**src/rtl/freq_meter.sv**
```systemverilog
// Gate-window frequency counter: counts synchronized rising edges of sig_in over GATE_CYCLES clocks.
// Result registered on window end with a one-cycle valid strobe; no backpressure, start ignored while busy.
module freq_meter #(
    parameter int unsigned GATE_CYCLES = 100000000,
    parameter int unsigned CNT_W       = 27
) (
    input  logic             clk,
    input  logic             reset,
    input  logic             sig_in,
    input  logic             start,
    input  logic             cont,
    output logic [CNT_W-1:0] freq,
    output logic             valid,
    output logic             busy,
    output logic             ovf
);

    typedef enum logic [1:0] {
        IDLE = 2'd0,
        GATE = 2'd1,
        DONE = 2'd2
    } state_t;

    localparam logic [31:0]      LAST_GATE = 32'(GATE_CYCLES - 1);
    localparam logic [CNT_W-1:0] CNT_MAX   = '1;

    state_t           r_state;
    state_t           w_state_nxt;
    logic             r_s1;
    logic             r_s2;
    logic             r_s3;
    logic [31:0]      r_gate_cnt;
    logic [CNT_W-1:0] r_edge_cnt;
    logic             r_sat;

    logic             w_edge;
    logic             w_gate_last;
    logic             w_cnt_full;
    logic             w_restart;
    logic             w_gate_end;
    logic [CNT_W-1:0] w_edge_cnt_nxt;
    logic             w_sat_nxt;

    always_ff @(posedge clk or negedge reset) begin
        if (!reset) begin
            r_s1 <= 1'b0;
            r_s2 <= 1'b0;
            r_s3 <= 1'b0;
        end else begin
            r_s1 <= sig_in;
            r_s2 <= r_s1;
            r_s3 <= r_s2;
        end
    end

    assign w_edge      = r_s2 & ~r_s3;
    assign w_gate_last = (r_gate_cnt == LAST_GATE);
    assign w_cnt_full  = (r_edge_cnt == CNT_MAX);
    assign w_restart   = ((r_state == IDLE) && start) || ((r_state == DONE) && cont);
    assign w_gate_end  = (r_state == GATE) && w_gate_last;

    // An edge arriving at full scale is lost rather than wrapping; that loss is what ovf reports.
    assign w_edge_cnt_nxt = (w_edge && !w_cnt_full) ? (r_edge_cnt + CNT_W'(1)) : r_edge_cnt;
    assign w_sat_nxt      = r_sat | (w_edge & w_cnt_full);

    always_ff @(posedge clk or negedge reset) begin
        if (!reset) begin
            r_state <= IDLE;
        end else begin
            r_state <= w_state_nxt;
        end
    end

    always_comb begin
        w_state_nxt = r_state;
        case (r_state)
            IDLE:    if (start) w_state_nxt = GATE;
            GATE:    if (w_gate_last) w_state_nxt = DONE;
            DONE:    w_state_nxt = cont ? GATE : IDLE;
            default: w_state_nxt = IDLE;
        endcase
    end

    always_ff @(posedge clk or negedge reset) begin
        if (!reset) begin
            r_gate_cnt <= '0;
            r_edge_cnt <= '0;
            r_sat      <= 1'b0;
        end else if (w_restart) begin
            r_gate_cnt <= '0;
            r_edge_cnt <= '0;
            r_sat      <= 1'b0;
        end else if (r_state == GATE) begin
            r_gate_cnt <= r_gate_cnt + 32'd1;
            r_edge_cnt <= w_edge_cnt_nxt;
            r_sat      <= w_sat_nxt;
        end
    end

    // Result takes the count including an edge seen in the final gate cycle.
    always_ff @(posedge clk or negedge reset) begin
        if (!reset) begin
            freq  <= '0;
            ovf   <= 1'b0;
            valid <= 1'b0;
        end else begin
            valid <= w_gate_end;
            if (w_gate_end) begin
                freq <= w_edge_cnt_nxt;
                ovf  <= w_sat_nxt;
            end
        end
    end

    assign busy = (r_state != IDLE);

endmodule

```
**config.mk**
```make
export PLATFORM = asap7
export DESIGN_NAME = freq_meter
export DESIGN_NICKNAME = d
export VERILOG_FILES = /design/src/rtl/freq_meter.sv
export SDC_FILE = /design/constraint.sdc
export NUM_CORES = 1
export LEC_CHECK = 0
export BUFFER_PORTS_ARGS = -buffer_cell BUFx4_ASAP7_75t_R
export CORE_MARGIN = 1
export CORE_UTILIZATION = 35
export CORNER = WC
export CTS_CLUSTER_SIZE = 25
export DETAILED_ROUTE_END_ITERATION = 8
export GPL_TIMING_DRIVEN = 0
export PLACE_DENSITY = 0.5
export SLEW_MARGIN = 5
export SYNTH_ARGS = -nofsm -noshare
export SYNTH_HDL_FRONTEND = slang
export SYNTH_SLANG_ARGS = --single-unit
export TNS_END_PERCENT = 50
```
**constraint.sdc**
```tcl
# times in ps, capacitances in fF
create_clock -name clk -period 1295 [get_ports clk]
set_clock_uncertainty 10 [all_clocks]
set_input_delay 259 -clock clk [delete_from_list [all_inputs] [get_ports clk]]
set_output_delay 259 -clock clk [all_outputs]
set_load 5 [all_outputs]
```
==> flow_summary.toml, run 1 <==
[cts]
cts_hold_buf = 0
cts_setup_buffers = 0
cts.sinks = 94
cts-root-buf = "BUFx4"
worstSkewPairLatency_ps = 98
htreeDepth = 3
path_clk_slew_ps = 44
cts_resized = 0
cts_made_buffers = 9
cts_tree = "built"
cts.path.max_buffers = 2

[floorplanning]
core-area_um2 = 241
row_count = 57
initial_core_util_pct = 35.9
die_area_um2 = 314
fp.dieH_um = 17.7
ios = 35
die_w_um = 17.7

[placement]
dp_hpwl_um = 1490
place_ws_ps = 640
gp_congestion = 0.567
placed_area_um2 = 98.1
io_buffers = 34

[hold_path]
hold_path.class = "flip-flop to flip-flop"

[setup_path]
slowest_delay_ps = 129
cp-end-kind = "flip-flop"
timing.critical_path.mode_cell = "BUFx6f"
worstPathArrival_ps = 651
cp_max_fo = 10
worstPathRequired_ps = 1352
path_class = "flip-flop to flip-flop"
r2r_slack_ps = 702
worstPathCellList = "OR4x1 -> BUFx3 -> OR5x1 -> BUFx6f -> OAI21x1 -> BUFx6f -> AO21x1 -> AO32x1 -> BUFx2"
cp-start-kind = "flip-flop"
critical_path.top_delay_family = "buffers and inverters"
critical_path.slowest_cell = "DFFASRHQNx1"
path_buf_inv = 4

[global_routing]
grt_pass1_vias = 5667
grt_overflow_total = 0
grt_max_degree = 35
grtUsageTotal_pct = 7.86
grt_pass1_wl_um = 3150

[routing]
vias = 6387
routed_wl_um = 2060
firstDrtPassIters = 4
wl_per_cell_um = 2.37
drc = 0
vias_per_cell = 7.34
drt-initial-drc-count = 176
ant_nets = 0

[final_layout]
diodes = 0
drive_gt1_share_pct = 29.6
nets = 756
synthToLayoutAreaGrowth_pct = 15.4
fin_util_pct = 41.4
final_cell_area_um2 = 99.9
mostFrequentLayoutCells = "DFFASRHQNx1, TIEHIx1, INVx1, OR3x1, BUFx2"

[yosys]
synth_top_area_share_pct = 41.2
yosys-top-cells-area = "DFFASRHQNx1, OR3x1, AO31x2"
netlist_area_um2 = 86.6
synth.avg_cell_area_um2 = 0.142
yosys.area.top_type = "DFFASRHQNx1"
yosys_register_bits = 94
yosysWarnings = 1
synth-seq-area-share_pct = 41.2
syn_inst = 611
synth_cell_type_count = 38

[power]
p_leak_nw = 1140
powerDensity_nw_per_um2 = 1290
max-vdd-ir-drop_mv = 0.388
total_power_w = 0.000129

[timing]
fin_ws_ps = 702
rsz0062_at_grt = "false"
fmax_mhz = 1690
post-route-min-period_ps = 593
worstMarginPinSlew_ps = 141
setup_viol = 0
slew_violations = 0
hold_viol_final = 0
period_share_pct = 45.8
tns_ps = 0
relSlewSlack_pct = 55.9

[outcome]
run_status = "finished clean"

[run]
maxCapViolCount = 0
final cells by class:
| class | count | area, um2 |
|---|---|---|
| Clock buffer | 14 | 1.65 |
| Fill cell | 1219 | 141 |
| Multi-Input combinational cell | 402 | 43.9 |
| Clock inverter | 2 | 0.146 |
| Buffer | 50 | 4.17 |
| Tie cell | 94 | 4.11 |
| Inverter | 64 | 2.80 |
| Timing Repair Buffer | 36 | 4.13 |
| Sequential cell | 94 | 35.6 |
| Tap cell | 114 | 3.32 |
flip-flops by register name, summed over array words and instances, names as in the netlist, 2 cells and up:
register	cells
r_edge_cnt	27
r_gate_cnt	32
r_state	2
freq	27
synthesized netlist by cell type, drive strengths merged:
library cell / number
OA31: 3
AO21: 24
NOR3: 7
AO31: 16
OR5: 17
XOR2: 11
AOI21: 7
OA211: 10
OA22: 2
OAI21: 28
OAI22: 5
AOI22: 6
OA21: 23
AND3: 26
AO221: 1
AND5: 5
TIEHI: 1
OR2: 31
NAND2: 17
AO22: 8
AND2: 20
OR3: 55
BUF: 50
AO32: 7
XNOR2: 4
NOR2: 31
NAND3: 1
INV: 64
AND4: 9
DFFASRHQN: 94
OR4: 28
per-layer routing:
| metal | vias up | routed length (um) | GRT usage, % |
|---|---|---|---|
| M7 | - | 0 | 0 |
| M6 | 0 | 0 | 0 |
| M5 | 0 | 37 | 1.60 |
| M4 | 31 | 148 | 1.72 |
| M3 | 353 | 946 | 14.7 |
| M2 | 3662 | 931 | 20.5 |
| M1 | 2341 | - | - |
power breakdown:
group          switching [W]  internal [W]  total (W)
combinational      0.0000172     0.0000145  0.0000326
clock              0.0000226     0.0000186  0.0000412
sequential        0.00000639     0.0000484  0.0000549
total              0.0000462     0.0000814   0.000129
worst paths after layout:
check,start,endpoint,cells after the start
min in group asynchronous,reset,freq[8],1
setup / recovery,r_edge_cnt[11],r_edge_cnt[0],9
setup reg to reg,r_edge_cnt[11],r_edge_cnt[0],9
max in group asynchronous,reset,r_gate_cnt[9],2
hold reg to reg,r_s1,r_s2,1
hold / removal,r_s1,r_s2,1
kinds of logic after synthesis:
logic type,count (synthesis),share of synthesized area (%)
XOR/XNOR,15,2.80
other,1,0.0505
AO/OA/AOI/OAI,140,20.8
flip-flops,94,41.2
buffers and inverters,114,8.05
AND/OR/NAND/NOR,247,27.2
per-stage QoR:
step	cells	hold WS [ps]
floorplan	704	57.2
global placement	852	57.5
detailed placement	854	57.9
CTS	870	57.3
global route	870	59.5
finish	870	56.6
Note: power is estimated with default switching activity, not from simulation.
==> inputs of run 2 (changes only) <==
--- a/config.mk
+++ b/config.mk
@@ -5,6 +5,7 @@
 export SDC_FILE = /design/constraint.sdc
 export NUM_CORES = 1
 export LEC_CHECK = 0
+export ABC_AREA = 1
 export BUFFER_PORTS_ARGS = -buffer_cell BUFx4_ASAP7_75t_R
 export CORE_MARGIN = 1
 export CORE_UTILIZATION = 35
==> constraint.sdc (replaced) <==
# times in ps, capacitances in fF
create_clock -name clk -period 560 [get_ports clk]
set_clock_uncertainty 10 [all_clocks]
set_input_delay 112 -clock clk [delete_from_list [all_inputs] [get_ports clk]]
set_output_delay 112 -clock clk [all_outputs]
set_load 5 [all_outputs]
==> flow_summary.toml, run 2 <==
[yosys]
yosys.area.top_type = "DFFASRHQNx1"
yosys-top-cells-area = "DFFASRHQNx1, NAND2x1, NOR2x1"
synth.avg_cell_area_um2 = 0.134
yosys_most_used_dff = "DFFASRHQNx1"
syn_inst = 719
synth-seq-area-share_pct = 37.0
synth_top_area_share_pct = 37.0
async_flop_share_pct = 100
synth_most_common_cell = "NAND2x1"
synth_cell_type_count = 34
synth_commonest_cells = "NAND2x1, DFFASRHQNx1, INVx1"
netlist_area_um2 = 96.3
yosys_register_bits = 94
yosysWarnings = 1

[cts]
cts_resized = 0
htreeDepth = 3
cts.sinks = 94
worstSkewPairLatency_ps = 101
cts_tree = "built"
cts-root-buf = "BUFx4"
path_clk_slew_ps = 49
cts.path.max_buffers = 2
cts_made_buffers = 9

[setup_path]
worstPathCellList = "NOR2x2 -> NAND2x2 -> NOR2x2 -> AND2x4 -> NAND2x2 -> BUFx12f -> NAND2x2 -> NOR2x2 -> OAI21x1 -> NAND2x2"
path_class = "flip-flop to flip-flop"
rr_startpoint = "r_edge_cnt[1]"
cp-start-kind = "flip-flop"
r2r_end = "freq[18]"
r2r_slack_ps = 30
worstPathArrival_ps = 592
cp_max_fo = 10
worstPathRequired_ps = 622
ff2ff_path_depth = 10
timing.critical_path.mode_cell = "NAND2x2"
critical_path.slowest_cell = "DFFASRHQNx1"
slowest_delay_ps = 131
cp-end-kind = "flip-flop"

[timing]
relSlewSlack_pct = 42.6
rsz0062_at_grt = "false"
tns_ps = 0
post-route-min-period_ps = 530
period_share_pct = 94.6
setup_viol = 0
fin_ws_ps = 30.2
slew_violations = 0
worstMarginPinSlew_ps = 184
fmax_mhz = 1890
hold_viol_final = 0

[floorplanning]
row_count = 61
die_w_um = 18.6
ios = 35
die_area_um2 = 345
initial_core_util_pct = 35.4
core-area_um2 = 272
fp.dieH_um = 18.6

[routing]
routed_wl_um = 2120
drt-initial-drc-count = 80
vias_per_cell = 6.60
drc = 0
firstDrtPassIters = 3
wl_per_cell_um = 2.14
ant_nets = 0
vias = 6532

[final_layout]
multi_input_area_um2 = 53.6
synthToLayoutAreaGrowth_pct = 14.7
fillers = 1407
mostFrequentLayoutCells = "NAND2x1, DFFASRHQNx1, TIEHIx1, INVx1, NOR2x1"
largest_reg_flops = 32
diodes = 0
final_common_cell = "NAND2x1"
drive_gt1_share_pct = 19.4
nets = 868
top_regs = "r_gate_cnt: 32 flops, freq: 27 flops, r_edge_cnt: 27 flops"
top_register = "r_gate_cnt"
regArea_um2 = 35.6

[placement]
io_buffers = 34
dp_hpwl_um = 1650
place_ws_ps = 21.8
gp_congestion = 0.572

[hold_path]
hold_path.class = "primary input to async pin"

[power]
powerDensity_nw_per_um2 = 3820
p_leak_nw = 1180
max-vdd-ir-drop_mv = 1.84

[outcome]
run_status = "finished clean"

[global_routing]
grt_overflow_total = 0
grt_max_degree = 44
grt_pass1_wl_um = 3310
grtUsageTotal_pct = 7.68
grt_pass1_vias = 6114

[run]
maxCapViolCount = 0
run 2: changes by cell type in the layout (fill, tap and decap cells not counted), moves of 30 or more:
cell / delta
AOI21x1: +53
NAND2x1: +91
NOR2x1: +56
OAI21x1: +30
OR2x2: -31
OR3x1: -44
run 2: layer usage:
layer | wire length [um] | vias up | GRT usage [%]
M1 | - | 2491 | -
M5 | 33 | 0 | 1.66
M3 | 1090 | 237 | 16.1
M4 | 110 | 30 | 1.39
M7 | 0 | - | 0
M6 | 0 | 0 | 0
M2 | 890 | 3774 | 18.2
run 2: what timing repair did:
| action | in CTS | in global routing |
|---|---|---|
| hold endpoints to repair | 9 | 1 |
| hold buffers | 1 | 1 |
| setup buffers | 0 | 2 |
| setup endpoints to repair | 0 | 2 |
run 2: stage by stage:
stage	utilization (%)	cell area (um2)	total power, W	std cells	hold WS [ps]
2_1_floorplan	-	100	0.000306	812	57.2
3_3_place_gp	39.5	107	0.000330	968	58.7
3_5_place_dp	39.8	108	0.000333	970	59.3
4_1_cts	40.5	110	0.000425	987	2.54
5_1_grt	40.6	110	0.000440	990	5.89
6_report	40.6	110	0.000422	990	14.0
run 2: critical path: cells and delay by family, from the launching register on:
family	cells	cell delay, ps
buffers and inverters	1	46
DFF	1	131
AOI/OAI and AO/OA	1	24
and+or+nand+nor	8	282
run 2: how the worst max path moves through the flow:
stage               cells past startpoint  slack (ps)           start        endpoint
global placement                       10          26            cont  r_gate_cnt[25]
floorplan                              10          87   r_edge_cnt[1]        freq[18]
detailed placement                     10          22            cont  r_gate_cnt[25]
global route                           10          10   r_edge_cnt[4]        freq[18]
CTS                                     9          21  r_edge_cnt[19]        freq[12]
finish                                 10          30   r_edge_cnt[1]        freq[18]
run 2: cell type report:
cell class                 instances  area share [%]
buffer                            31            2.52
clock inverter                     7           0.831
clock buffer                       9           0.831
multi-input combinational        498            48.5
timing repair buffer              40            4.29
tap                              122            3.22
inverter                          95            3.81
sequential                        94            32.3
tie                               94            3.72
run 2: cell families after synthesis:
logic type                synth area share, %
DFF                                      37.0
xor gates and xnor gates                 2.33
other                                  0.0454
buffers and inverters                    7.27
AOI/OAI and AO/OA                        17.0
and+or+nand+nor                          36.3
run 2: where the power goes:
group	total, W	internal [W]	leakage [nW]	switching [W]
Clock	0.0000923	0.0000294	26.8	0.0000628
Combinational	0.000148	0.0000593	968	0.0000877
Sequential	0.000182	0.000143	183	0.0000385
==> inputs of run 3 (changes only) <==
--- a/config.mk
+++ b/config.mk
@@ -10,7 +10,6 @@
 export CORE_MARGIN = 1
 export CORE_UTILIZATION = 35
 export CORNER = WC
-export CTS_CLUSTER_SIZE = 25
 export DETAILED_ROUTE_END_ITERATION = 8
 export GPL_TIMING_DRIVEN = 0
 export PLACE_DENSITY = 0.5
==> constraint.sdc (replaced) <==
# times in ps, capacitances in fF
create_clock -name clk -period 680 [get_ports clk]
set_clock_uncertainty 10 [all_clocks]
set_input_delay 136 -clock clk [delete_from_list [all_inputs] [get_ports clk]]
set_output_delay 136 -clock clk [all_outputs]
set_load 5 [all_outputs]
==> flow_summary.toml, run 3 (same netlist as run 2, synthesis figures left out) <==
[hold_path]
hold_path.class = "primary input to async pin"

[final_layout]
top_regs = "r_gate_cnt: 32 flops, freq: 27 flops, r_edge_cnt: 27 flops"
regArea_um2 = 35.6
top_register = "r_gate_cnt"
largest_reg_flops = 32
diodes = 0
multi_input_area_um2 = 53.6
nets = 864
synthToLayoutAreaGrowth_pct = 14.4
drive_gt1_share_pct = 19.0
final_common_cell = "NAND2x1"
mostFrequentLayoutCells = "NAND2x1, DFFASRHQNx1, TIEHIx1, INVx1, NOR2x1"
fillers = 1407

[setup_path]
slowest_delay_ps = 136
crit_path_start = "r_edge_cnt[19]"
worstPathArrival_ps = 602
rr_startpoint = "r_edge_cnt[19]"
path_class = "flip-flop to flip-flop"
ff2ff_path_depth = 9
r2r_slack_ps = 141
worstPathCellList = "NOR2x2 -> NAND2x1 -> NOR2x1 -> NAND2x1 -> OAI21x1 -> INVx2 -> NOR2x1 -> OAI21x1 -> NAND2x1"
critical_path.slowest_cell = "DFFASRHQNx1"
cp-start-kind = "flip-flop"
timing.critical_path.mode_cell = "NAND2x1"
cp_max_fo = 8
r2r_end = "freq[12]"
cp-end-kind = "flip-flop"
worstSetupEndpoint = "freq[12]"
worstPathRequired_ps = 743

[power]
powerDensity_nw_per_um2 = 3150
p_leak_nw = 1170
max-vdd-ir-drop_mv = 1.52

[routing]
wl_per_cell_um = 2.15
vias_per_cell = 6.60
drc = 0
drt-initial-drc-count = 95
vias = 6510
ant_nets = 0
firstDrtPassIters = 3
routed_wl_um = 2120

[cts]
cts_setup_buffers = 0
cts.sinks = 94
htreeDepth = 3
cts_tree = "built"
path_clk_slew_ps = 49
cts_resized = 0
cts.path.max_buffers = 2
cts-root-buf = "BUFx4"
worstSkewPairLatency_ps = 101
cts_made_buffers = 9
cts_hold_buf = 0

[timing]
relSlewSlack_pct = 42.6
fmax_mhz = 1850
hold_slack_ps = 14.6
setup_viol = 0
period_share_pct = 79.3
slew_violations = 0
rsz0062_at_grt = "false"
worstMarginPinSlew_ps = 184
tns_ps = 0
hold_viol_final = 0
post-route-min-period_ps = 539

[global_routing]
grt_pass1_wl_um = 3310
grt_overflow_total = 0
grt_pass1_vias = 6109
grt_max_degree = 44
grtUsageTotal_pct = 7.68

[floorplanning]
die_area_um2 = 345
fp.dieH_um = 18.6
ios = 35
initial_core_util_pct = 35.4
die_w_um = 18.6
row_count = 61
core-area_um2 = 272

[placement]
gp_congestion = 0.572
dp_hpwl_um = 1650
io_buffers = 34

[outcome]
run_status = "finished clean"

[run]
maxCapViolCount = 0
[run 3: routing by layer]
metal  vias up  global-route usage, %  wire length, um
M1        2483                      -                -
M4          30                   1.38              117
M2        3749                   18.2              881
M7           -                      0                0
M3         248                   16.1             1090
M6           0                      0                0
M5           0                   1.66               34
[run 3: area by class of cell]
cell class / count / area share, %
inverter: 95 / 3.83
clock inverter: 7 / 0.834
multi-input combinational: 498 / 48.7
sequential: 94 / 32.4
tap: 122 / 3.23
clock buffer: 9 / 0.834
timing repair buffer: 36 / 3.96
tie: 94 / 3.73
buffer: 31 / 2.53
[run 3: where the power goes]
group          leakage, nW  switching, W  internal, W
Clock                 26.8     0.0000515    0.0000242
Sequential             183     0.0000317     0.000118
Combinational          962     0.0000720    0.0000485
Total                 1170      0.000155     0.000191
[run 3: worst min-delay path by stage]
stage,cells after the start,slack (ps),end
final,1,15,r_gate_cnt[25]
after global routing,1,7,r_gate_cnt[25]
after CTS,1,11,r_gate_cnt[25]
after detailed placement,1,59,r_s2
after global placement,1,59,r_s2
after floorplan,1,57,r_s2
[run 3: worst max-delay path: cells and delay by family, from the launching register on]
family,cells,cell delay [ps]
compound gates,2,103
simple gates,6,207
flops,1,136
buf+inv,1,52
[run 3: per-stage QoR]
step                      worst slack [ps]  instance area, um2  instances  total power (W)  utilization (%)
after floorplan                        207                 100        812         0.000252                -
after detailed placement               118                 108        970         0.000275             39.8
after global placement                 122                 107        968         0.000272             39.5
after CTS                              141                 110        986         0.000350             40.5
after global routing                   117                 110        986         0.000362             40.5
final                                  141                 110        986         0.000347             40.5
